## src/rtl/router_dest_reader.sv

```systemverilog
// router_dest_reader: drains one router port, framing header/payload/parity and checking parity
module router_dest_reader #(
  parameter int START_DLY = 0
) (
  input  logic       clock,
  input  logic       reset,
  input  logic       en,
  input  logic       vld_out,
  input  logic [7:0] data_out,
  input  logic       soft_reset,
  output logic       read_enb,
  output logic       byte_valid,
  output logic [7:0] byte_out,
  output logic [1:0] pkt_addr,
  output logic [5:0] pkt_len,
  output logic       pkt_done,
  output logic       parity_err,
  output logic       abort,
  output logic       busy
);
  typedef enum logic [1:0] {IDLE, DELAY, READ, DONE} state_t;
  state_t state, state_nxt;
  logic [4:0] dly;
  logic [6:0] issued, caps, total;
  logic [7:0] par;
  logic rd_q, perr, flush, start, last;
  assign start = state == IDLE && en && vld_out;
  assign flush = soft_reset && (state == DELAY || state == READ);
  assign total = caps == 7'd0 ? 7'd65 : {1'b0, pkt_len} + 7'd2;
  assign read_enb = state == READ && vld_out && issued < total;
  assign last = rd_q && caps != 7'd0 && caps == {1'b0, pkt_len} + 7'd1;
  assign busy = state != IDLE;
  assign pkt_done = state == DONE;
  assign parity_err = pkt_done && perr;
  // state register; reset overrides everything, including a pending flush
  always_ff @(posedge clock) begin
    if (reset) state <= IDLE;
    else state <= state_nxt;
  end
  // next state: soft_reset only aborts while a packet is being fetched
  always_comb begin
    state_nxt = state;
    unique case (state)
      IDLE:    state_nxt = start ? DELAY : IDLE;
      DELAY:   state_nxt = soft_reset ? IDLE : dly == 5'd0 ? READ : DELAY;
      READ:    state_nxt = soft_reset ? IDLE : last ? DONE : READ;
      default: state_nxt = IDLE;
    endcase
  end
  // capture path: the byte read last cycle arrives now, first one is the header
  always_ff @(posedge clock) begin
    if (reset) begin
      dly <= '0;
      issued <= '0;
      caps <= '0;
      par <= '0;
      perr <= 1'b0;
      rd_q <= 1'b0;
      byte_valid <= 1'b0;
      byte_out <= '0;
      pkt_addr <= '0;
      pkt_len <= '0;
      abort <= 1'b0;
    end else begin
      abort <= flush;
      rd_q <= read_enb && !flush;
      byte_valid <= rd_q && !flush;
      if (state == IDLE || flush) begin
        dly <= 5'(START_DLY);
        issued <= '0;
        caps <= '0;
        par <= '0;
        perr <= 1'b0;
      end else begin
        if (state == DELAY && dly != 5'd0) dly <= dly - 5'd1;
        if (read_enb) issued <= issued + 7'd1;
        if (rd_q) begin
          byte_out <= data_out;
          caps <= caps + 7'd1;
          par <= par ^ data_out;
          if (caps == 7'd0) {pkt_len, pkt_addr} <= data_out;
          if (last) perr <= data_out != par;
        end
      end
    end
  end
endmodule

```

## config.mk

```make
export PLATFORM = asap7
export DESIGN_NAME = router_dest_reader
export DESIGN_NICKNAME = d
export VERILOG_FILES = /design/src/rtl/router_dest_reader.sv
export SDC_FILE = /design/constraint.sdc
export NUM_CORES = 1
export LEC_CHECK = 0
export BUFFER_PORTS_ARGS = -buffer_cell BUFx2_ASAP7_75t_R
export CORE_UTILIZATION = 45
export CORNER = WC
export CTS_CLUSTER_DIAMETER = 8
export DETAILED_ROUTE_END_ITERATION = 6
export HOLD_SLACK_MARGIN = 8.0
export PLACE_DENSITY = 0.77
export SLEW_MARGIN = 0
export SYNTH_ARGS = -nofsm -noshare
export SYNTH_HDL_FRONTEND = slang
export SYNTH_SLANG_ARGS = --single-unit
```

## constraint.sdc

```tcl
# times in ps, capacitances in fF
create_clock -name clock -period 505 [get_ports clock]
set_clock_uncertainty 5 [all_clocks]
set_input_delay 0 -clock clock [delete_from_list [all_inputs] [get_ports clock]]
set_output_delay 0 -clock clock [all_outputs]
set_load 0.5 [all_outputs]
```

==> flow_metrics.tcl, run 1 <==
set metrics [dict create \
    critical_path_class "reg2out" \
    status "finished, violations left" \
    end_kind "output port" \
    power.leakage_nw 740 \
    dr.first_iter.drc_count 87 \
    final_cells 482 \
    htree_num_levels 2 \
    cts_root_buffer "BUFx2" \
    start_kind "register" \
    dieArea_um2 132 \
    max_stage_delay_ps 107 \
    min_path_type "in2reg" \
    gp_congestion 0.562 \
    yosys-top-cells-count "49 x DFFHQNx1, 34 x INVx1, 33 x BUFx2, 24 x AND3x1, 24 x NAND2x1" \
    overflow 0 \
    fmax_mhz 1830 \
    ys_seq_area_share_pct 35.1 \
    cap_violations 0 \
    synthToLayoutAreaGrowth_pct 23.5 \
    core_area_um2 86.8 \
    wl_per_cell_um 1.62 \
    min_period_ps 546 \
    grt_start_max_net_pins 20 \
    synth.most_common_cell "DFFHQNx1" \
    critPathMaxFanout 5 \
    violations "setup timing" \
    initial_core_util_pct 46.9 \
    clock_sinks 49 \
    rsz0062_at_grt "true" \
    cp_cell_sequence "BUFx3 -> XOR2x2 -> AO32x1 -> OA21x2 -> OA211x2 -> AO221x2 -> AND2x4 -> BUFx6f" \
    io_buffers 34 \
    die_y_um 11.5 \
    total_power_mw 0.161 \
    dr.pass1.iters 4 \
    first_global_vias 3006 \
    postRouteAntennaNets 0 \
    fin_ws_ps -41.2 \
    remaining_drc_errors 0 \
    finalSetupViolCount 10 \
    insertion_delay_ps 89 \
    layout.nets 426 \
    clk_pin_slew_ps 76 \
    ioPinCount 35 \
    vias 3129 \
    hold_violations 0 \
    synth.top_cells.by_area "DFFHQNx1 35%, OA211x2 6.6%, BUFx2 5.9%, XNOR2x2 5.5%, OA21x2 5.3%" \
    drv_slew 0 \
    synth.net_count 337 \
    antenna_cells 0 \
    tritoncts "built" \
    tightest_slew_ps 173 \
    power_density_nw_per_um2 3200 \
    drive_gt1_share_pct 51.9 \
    wirelength_um 781 \
    yosys_most_used_dff "DFFHQNx1" \
    ys_warn_count 1 \
    avgViaCountPerCell 6.49 \
    finalCritPeriodShare_pct 108 \
    cp_slowest_cell "DFFHQNx1" \
    yosys.area.top_type_share_pct 35.1 \
    fin_area_um2 50.2 \
    numCtsBuffers 5 \
    hold_ws_ps 25.1 \
    avgSynthCellArea_um2 0.126 \
    synth_area_um2 40.7 \
    grt_pass1_wl_mm 1.29 \
    rows 34 \
    place_inst 422 \
    relSlewSlack_pct 46.0 \
    final_util_pct 57.9 \
    gr-usage-all-layers_pct 7.20 \
    synth_cell_type_count 34 \
    dp_hpwl_um 536 \
    ir_drop_v 0.00162 \
    cp.required_ps 500 \
    tns_ps -257 \
    worstPathArrival_ps 541 \
    postPlaceCellArea_um2 45.0 \
    die_w_um 11.5 \
    place_ws_ps -12.1 \
    synth-seq-cells 49 \
    cts_buffer_depth 2 \
    async_reset_ff_share_pct 0 \
    syn_inst 324 \
    synth_top_area_cell "DFFHQNx1" \
]
-- critical path: cells and delay by family, from the launching register on --
family / cells / cell delay, ps
AOI/OAI and AO/OA: 4 / 197
xor gates and xnor gates: 1 / 43
buffers and inverters: 2 / 69
DFF: 1 / 107
and+or+nand+nor: 1 / 35
-- power by group --
group          switching [mW]  internal (mW)  leakage [nW]
sequential           0.000352         0.0902           123
clock                  0.0312         0.0278          18.4
combinational         0.00475        0.00597           598
-- state kept, by name (all words and copies together), names as in the netlist --
name / flops
abort: 1
byte_out: 8
byte_valid: 1
caps: 7
dly: 5
issued: 7
par: 8
perr: 1
pkt_addr: 2
pkt_len: 6
rd_q: 1
state: 2
-- area by class of cell --
class                   count  area, um2
fillers                   449       36.5
multi-input cells         205       22.4
flip-flops and latches     49       14.3
repair buffers            118       8.86
well taps                  68       1.98
inverters                  34       1.49
clock buffers               7      0.919
clock inverters             1      0.321
-- path summary, 6_finish.rpt --
path	start	end	slack, ps	cells after the start
worst min register to register	dly[4]	dly[4]	94	2
worst max-delay path	pkt_len[1]	read_enb	-41	8
worst max register to register	pkt_len[1]	issued[1]	-39	10
worst min-delay path	data_out[3]	par[3]	25	6
-- placed cells by master, fill, tap and decap left out, drive strengths merged, types with 2 or more instances in the layout --
| cell | count |
|---|---|
| OR2 | 5 |
| INV | 34 |
| OA21 | 21 |
| AND4 | 5 |
| OR4 | 4 |
| AOI211 | 2 |
| AOI21 | 14 |
| AO32 | 2 |
| NAND2 | 24 |
| OAI21 | 7 |
| XOR2 | 6 |
| AO21 | 5 |
| AND5 | 4 |
| AO221 | 2 |
| AND3 | 25 |
| NOR2 | 12 |
| OA211 | 23 |
| BUF | 125 |
| AND2 | 12 |
| DFFHQN | 49 |
| XNOR2 | 14 |
| OR3 | 13 |
-- kinds of logic after synthesis --
| group | share of synthesized area [%] |
|---|---|
| AND/OR/NAND/NOR | 24.3 |
| AO/OA/AOI/OAI | 22.2 |
| buffers and inverters | 10.5 |
| flip-flops | 35.1 |
| XOR/XNOR | 7.88 |
-- what timing repair did --
action	CTS	global route
gates cloned	0	0
setup buffers	3	6
endpoints found under the setup margin	8	9
hold endpoints to repair	42	0
hold buffers	43	0
gates resized for setup	6	3
pin swaps	11	12
-- routing by layer --
layer	global-route usage [%]	up-vias	wire length (um)
M2	15.9	1689	302
M4	2.48	28	66
M3	14.9	146	394
M6	0	0	0
M7	0	-	0
M5	1.73	0	18
M1	-	1266	-
Power figures use the tool's default switching activity.
==> run 2, diff against run 1 <==
--- a/config.mk
+++ b/config.mk
@@ -6,12 +6,14 @@
 export NUM_CORES = 1
 export LEC_CHECK = 0
 export BUFFER_PORTS_ARGS = -buffer_cell BUFx2_ASAP7_75t_R
+export CORE_MARGIN = 2
 export CORE_UTILIZATION = 45
 export CORNER = WC
 export CTS_CLUSTER_DIAMETER = 8
 export DETAILED_ROUTE_END_ITERATION = 6
 export HOLD_SLACK_MARGIN = 8.0
 export PLACE_DENSITY = 0.77
+export RECOVER_POWER = 25
 export SLEW_MARGIN = 0
 export SYNTH_ARGS = -nofsm -noshare
 export SYNTH_HDL_FRONTEND = slang
==> flow_metrics.tcl, run 2 (synthesis gave the netlist of run 1 again) <==
set metrics [dict create \
    wl_per_cell_um 1.65 \
    mostFrequentLayoutCells "115 x BUFx2, 49 x DFFHQNx1, 34 x INVx1, 24 x AND3x1" \
    insertion_delay_ps 90 \
    initial_core_util_pct 46.9 \
    avgViaCountPerCell 6.38 \
    min_period_ps 541 \
    end_kind "register" \
    violations "setup timing" \
    antenna_cells 0 \
    drive_gt1_share_pct 52.2 \
    numCtsBuffers 5 \
    tightest_slew_ps 166 \
    cts_root_buffer "BUFx2" \
    reg2reg_setup_slack_ps -36 \
    vias 3088 \
    wirelength_um 801 \
    min_path_type "in2reg" \
    final_common_cell "BUFx2" \
    synthToLayoutAreaGrowth_pct 22.5 \
    fmax_mhz 1850 \
    power.leakage_nw 737 \
    wl_m4_um 81 \
    cap_violations 0 \
    fill_cells 420 \
    dr.first_iter.drc_count 94 \
    core_area_um2 86.8 \
    die_w_um 13.5 \
    rsz0062_at_grt "true" \
    drv_slew 0 \
    die_y_um 13.5 \
    tritoncts "built" \
    ir_drop_v 0.00111 \
    clk_pin_slew_ps 76 \
    r2r_cells 10 \
    hold_violations 0 \
    multi_input_area_um2 22.4 \
    holdPathEnd "par[6]" \
    critPathMaxFanout 6 \
    relSlewSlack_pct 48.1 \
    total_power_mw 0.146 \
    gr-usage-all-layers_pct 5.46 \
    postRouteAntennaNets 0 \
    remaining_drc_errors 0 \
    m3_length_um 388 \
    fin_ws_ps -36.0 \
    hold_depth 6 \
    clock_sinks 49 \
    io_buffers 34 \
    grt_start_max_net_pins 20 \
    hp-start "data_out[6]" \
    overflow 0 \
    finalCritPeriodShare_pct 107 \
    status "finished, violations left" \
    dr.pass1.iters 2 \
    r2r_end "issued[1]" \
    first_global_vias 2950 \
    wl_m2_um 313 \
    start_kind "register" \
    htree_num_levels 2 \
    worstPathArrival_ps 603 \
    gp_congestion 0.558 \
    critical_path_class "reg2reg" \
    cts_buffer_depth 2 \
    rr_startpoint "pkt_len[1]" \
    dieArea_um2 182 \
    reg_top3 "byte_out: 8 flops, par: 8 flops" \
    dp_hpwl_um 573 \
    cp.required_ps 567 \
    grt_pass1_wl_mm 1.33 \
    ff_latch_area_um2 14.3 \
    power_density_nw_per_um2 2940 \
    final_util_pct 57.5 \
    finalSetupViolCount 8 \
    layout.nets 428 \
    rows 34 \
    ioPinCount 35 \
]
-- run 2: changes by cell type in the layout (fill, tap and decap cells not counted) --
cell / previous run / this run
BUFx2: 113 / 115
BUFx24: 1 / 0
CKINVDCx5p33: 1 / 0
INVx5: 0 / 1
INVx6: 0 / 1
-- run 2: worst max-delay path by stage --
stage                end  slack (ps)  cells past startpoint  startpoint
6_report       issued[1]         -36                     10  pkt_len[1]
4_1_cts         read_enb         -38                      8  pkt_len[1]
5_1_grt         read_enb         -55                      7  pkt_len[2]
2_1_floorplan   state[0]          -4                      9  pkt_len[1]
3_3_place_gp   issued[6]          -3                      8  pkt_len[2]
3_5_place_dp   issued[6]         -11                      8  pkt_len[2]
-- run 2: cell type report --
class                   instances  share of cell area (%)
repair buffers                120                    18.1
clock buffers                   6                   0.965
flip-flops and latches         49                    28.7
clock inverters                 2                   0.439
multi-input cells             205                    44.9
well taps                      68                    3.98
inverters                      34                    2.98
-- run 2: repair_timing --
item | in CTS | in global routing
gates resized for setup | 7 | 5
setup endpoints to repair | 8 | 10
pin swaps | 13 | 9
endpoints found under the hold margin | 43 | 0
setup buffers | 9 | 2
hold buffers | 43 | 0
-- run 2: stage by stage --
step | instances | hold slack, ps | area [um2] | TNS (ps) | worst slack, ps
after floorplan | 324 | -1.09 | 41.0 | -4.04 | -4.04
final | 484 | 21.6 | 49.8 | -159 | -36.0
after global placement | 423 | 34.0 | 45.1 | -2.83 | -2.83
after detailed placement | 423 | 34.7 | 45.1 | -27.6 | -11.1
after global routing | 484 | 14.4 | 49.8 | -306 | -55.3
after CTS | 483 | 18.5 | 49.7 | -201 | -37.9
-- run 2: per-layer routing --
metal | GRT usage (%) | part of all wire [%]
M2 | 11.9 | 39
M5 | 1.36 | 2.2
M3 | 11.0 | 48
M4 | 2.29 | 10
M7 | 0 | 0
M6 | 0 | 0
-- run 2: worst max-delay path, stage by stage, from the launching register on --
cell,delay (ps)
DFFHQNx1,107
BUFx3,45
XOR2x2,43
AO32x1,49
OA21x2,37
OA211x2,50
AO221x2,57
BUFx2,34
BUFx6f,30
NAND2x2,19
AND3x2,40
-- run 2: report_power, final --
group / leakage (nW) / internal [mW] / switching, mW
sequential: 123 / 0.0902 / 0.000340
clock: 10.5 / 0.0133 / 0.0311
combinational: 604 / 0.00601 / 0.00472
total: 737 / 0.109 / 0.0362
==> run 3, diff against run 2 <==
--- a/config.mk
+++ b/config.mk
@@ -5,6 +5,7 @@
 export SDC_FILE = /design/constraint.sdc
 export NUM_CORES = 1
 export LEC_CHECK = 0
+export ABC_AREA = 1
 export BUFFER_PORTS_ARGS = -buffer_cell BUFx2_ASAP7_75t_R
 export CORE_MARGIN = 2
 export CORE_UTILIZATION = 45
==> flow_metrics.tcl, run 3 <==
set metrics [dict create \
    numCtsBuffers 5 \
    hold_violations 0 \
    dr.first_iter.drc_count 72 \
    synth_cell_type_count 30 \
    p_sw_mw 0.0380 \
    dieArea_um2 201 \
    rsz0062_at_grt "true" \
    gr-usage-all-layers_pct 5.54 \
    drv_slew 0 \
    dr.pass1.iters 3 \
    die_w_um 14.2 \
    cap_violations 0 \
    p_comb_share_pct 8.6 \
    power.leakage_nw 823 \
    hp-start "soft_reset" \
    postRouteAntennaNets 0 \
    remaining_drc_errors 0 \
    cp.required_ps 500 \
    wl_per_cell_um 1.63 \
    cts_buffer_depth 2 \
    status "finished, violations left" \
    fin_ws_ps -24.1 \
    grt_pass1_wl_mm 1.48 \
    rows 37 \
    r2r_end "issued[5]" \
    ioPinCount 35 \
    ir_drop_v 0.00137 \
    tritoncts "built" \
    finalSetupViolCount 8 \
    synth_top_area_cell "DFFHQNx1" \
    io_buffers 34 \
    worstPathArrival_ps 524 \
    relSlewSlack_pct 40.2 \
    avgSynthCellArea_um2 0.123 \
    hold_depth 7 \
    final_common_cell "BUFx2" \
    min_path_type "in2reg" \
    finalCritPeriodShare_pct 105 \
    cts_root_buffer "BUFx2" \
    crit_start "caps[5]" \
    die_y_um 14.2 \
    m3_length_um 466 \
    clk_pin_slew_ps 78 \
    synth.top_cells.by_area "DFFHQNx1 31%, NOR2x1 7.5%, OA21x2 5.9%, XOR2x2 5.8%, AOI21x1 5.2%" \
    htree_num_levels 2 \
    total_power_mw 0.148 \
    holdPathEnd "state[0]" \
    ys_warn_count 1 \
    insertion_delay_ps 89 \
    synth-seq-cells 49 \
    ys_seq_area_share_pct 30.5 \
    start_kind "register" \
    first_global_vias 3288 \
    place_ws_ps 5.53 \
    yosys.area.top_type_share_pct 30.5 \
    wirelength_um 897 \
    initial_core_util_pct 46.4 \
    rr_startpoint "caps[5]" \
    synthToLayoutAreaGrowth_pct 20.9 \
    intPower_mw 0.110 \
    gp_congestion 0.572 \
    antenna_cells 0 \
    violations "setup timing" \
    syn_inst 380 \
    pwr-share-seq_pct 61.1 \
    final_util_pct 56.0 \
    drive_gt1_share_pct 48.5 \
    wl_m4_um 75 \
    clock_sinks 49 \
    critical_path_class "reg2out" \
    yosys-top-cells-count "53 x INVx1, 49 x DFFHQNx1, 40 x NOR2x1, 27 x OA21x2, 23 x NAND2x1" \
    async_reset_ff_share_pct 0 \
    overflow 0 \
    reg_top3 "byte_out: 8 flops, par: 8 flops" \
    synth_area_um2 46.8 \
    vias 3394 \
    hold_ws_ps 8.36 \
    power_density_nw_per_um2 2620 \
    avgViaCountPerCell 6.17 \
    critPathMaxFanout 5 \
    dp_hpwl_um 684 \
    grt_start_max_net_pins 20 \
    fmax_mhz 1890 \
    tns_ps -103 \
    min_period_ps 529 \
    mostFrequentLayoutCells "103 x BUFx2, 53 x INVx1, 47 x DFFHQNx1, 38 x NOR2x1, 27 x OA21x2" \
    synth.net_count 393 \
    tightest_slew_ps 191 \
    r2r_cells 14 \
    core_area_um2 101 \
    wl_m2_um 336 \
    synth.most_common_cell "INVx1" \
    yosys_most_used_dff "DFFHQNx1" \
    reg2reg_setup_slack_ps -13 \
    end_kind "output port" \
    clkPwrFrac_pct 30.4 \
    layout.nets 488 \
    swShare_pct 25.6 \
]
run 3: cell types whose count changed in the layout (fill, tap and decap cells not counted), sizes merged, moves of 7 or more:
cell,previous run,this run
OAI21,7,19
NOR2,12,46
AOI21,14,21
BUF,126,114
XNOR2,14,4
AND3,25,8
INV,36,63
OA211,23,10
XOR2,6,17
NAND3,1,10
NAND2,24,35
AND2,12,21
run 3: worst max-delay path by stage:
stage	end	slack, ps
2_1_floorplan	rd_q	31
3_3_place_gp	rd_q	22
3_5_place_dp	issued[5]	6
4_1_cts	read_enb	-24
5_1_grt	read_enb	-45
6_report	read_enb	-24
run 3: power by group through the flow:
stage | Combinational, mW | Clock [mW] | Sequential (mW)
2_1_floorplan | 0.00654 | 0 | 0.0943
6_report | 0.0127 | 0.0450 | 0.0906
3_3_place_gp | 0.00925 | 0 | 0.0943
5_1_grt | 0.0133 | 0.0480 | 0.0907
3_5_place_dp | 0.00933 | 0 | 0.0944
4_1_cts | 0.0125 | 0.0450 | 0.0906
run 3: final cells by class:
cell class	instances	area, um2
clock buffers	6	0.481
clock inverters	2	0.423
well taps	74	2.16
multi-input cells	249	27.9
repair buffers	108	8.31
fillers	483	44.3
flip-flops and latches	49	14.3
inverters	62	2.92
run 3: logic make-up after synthesis:
kind of cell | share of synthesized area (%)
AOI/OAI and AO/OA | 20.4
xor gates and xnor gates | 7.20
buffers and inverters | 10.2
DFF | 30.5
and+or+nand+nor | 31.6
run 3: metrics by stage:
step                      std cells  cell area, um2
after floorplan                 380            46.8
after global placement          485            50.9
after detailed placement        485            50.9
after CTS                       546            56.0
after global routing            550            56.5
final                           550            56.5
run 3: routing by layer:
layer | track usage [%] | share of wire [%] | up-vias
M6 | 0 | 0 | 0
M5 | 0.935 | 2.1 | 0
M2 | 11.6 | 37 | 1833
M3 | 12.4 | 52 | 153
M1 | - | - | 1385
M4 | 1.65 | 8.4 | 23
M7 | 0 | 0 | -
run 3: what timing repair did:
action                                  CTS  global route
hold buffers                             37             0
gates cloned                              0             0
setup buffers                            16             4
pin swaps                                15            11
endpoints found under the setup margin    9            16
hold endpoints to repair                 47             0
resized for setup                         9             7
run 3: worst max-delay path, stage by stage (launching register included):
cell	delay, ps
DFFHQNx1	119
INVx6	22
NOR2x2	27
NAND2x2	41
BUFx6f	39
AOI21x1	17
INVx1	21
NAND2x1	17
AOI21x1	23
NOR2x1	30
NAND2x2	26
NAND2x2	17
INVx2	12
BUFx3	22
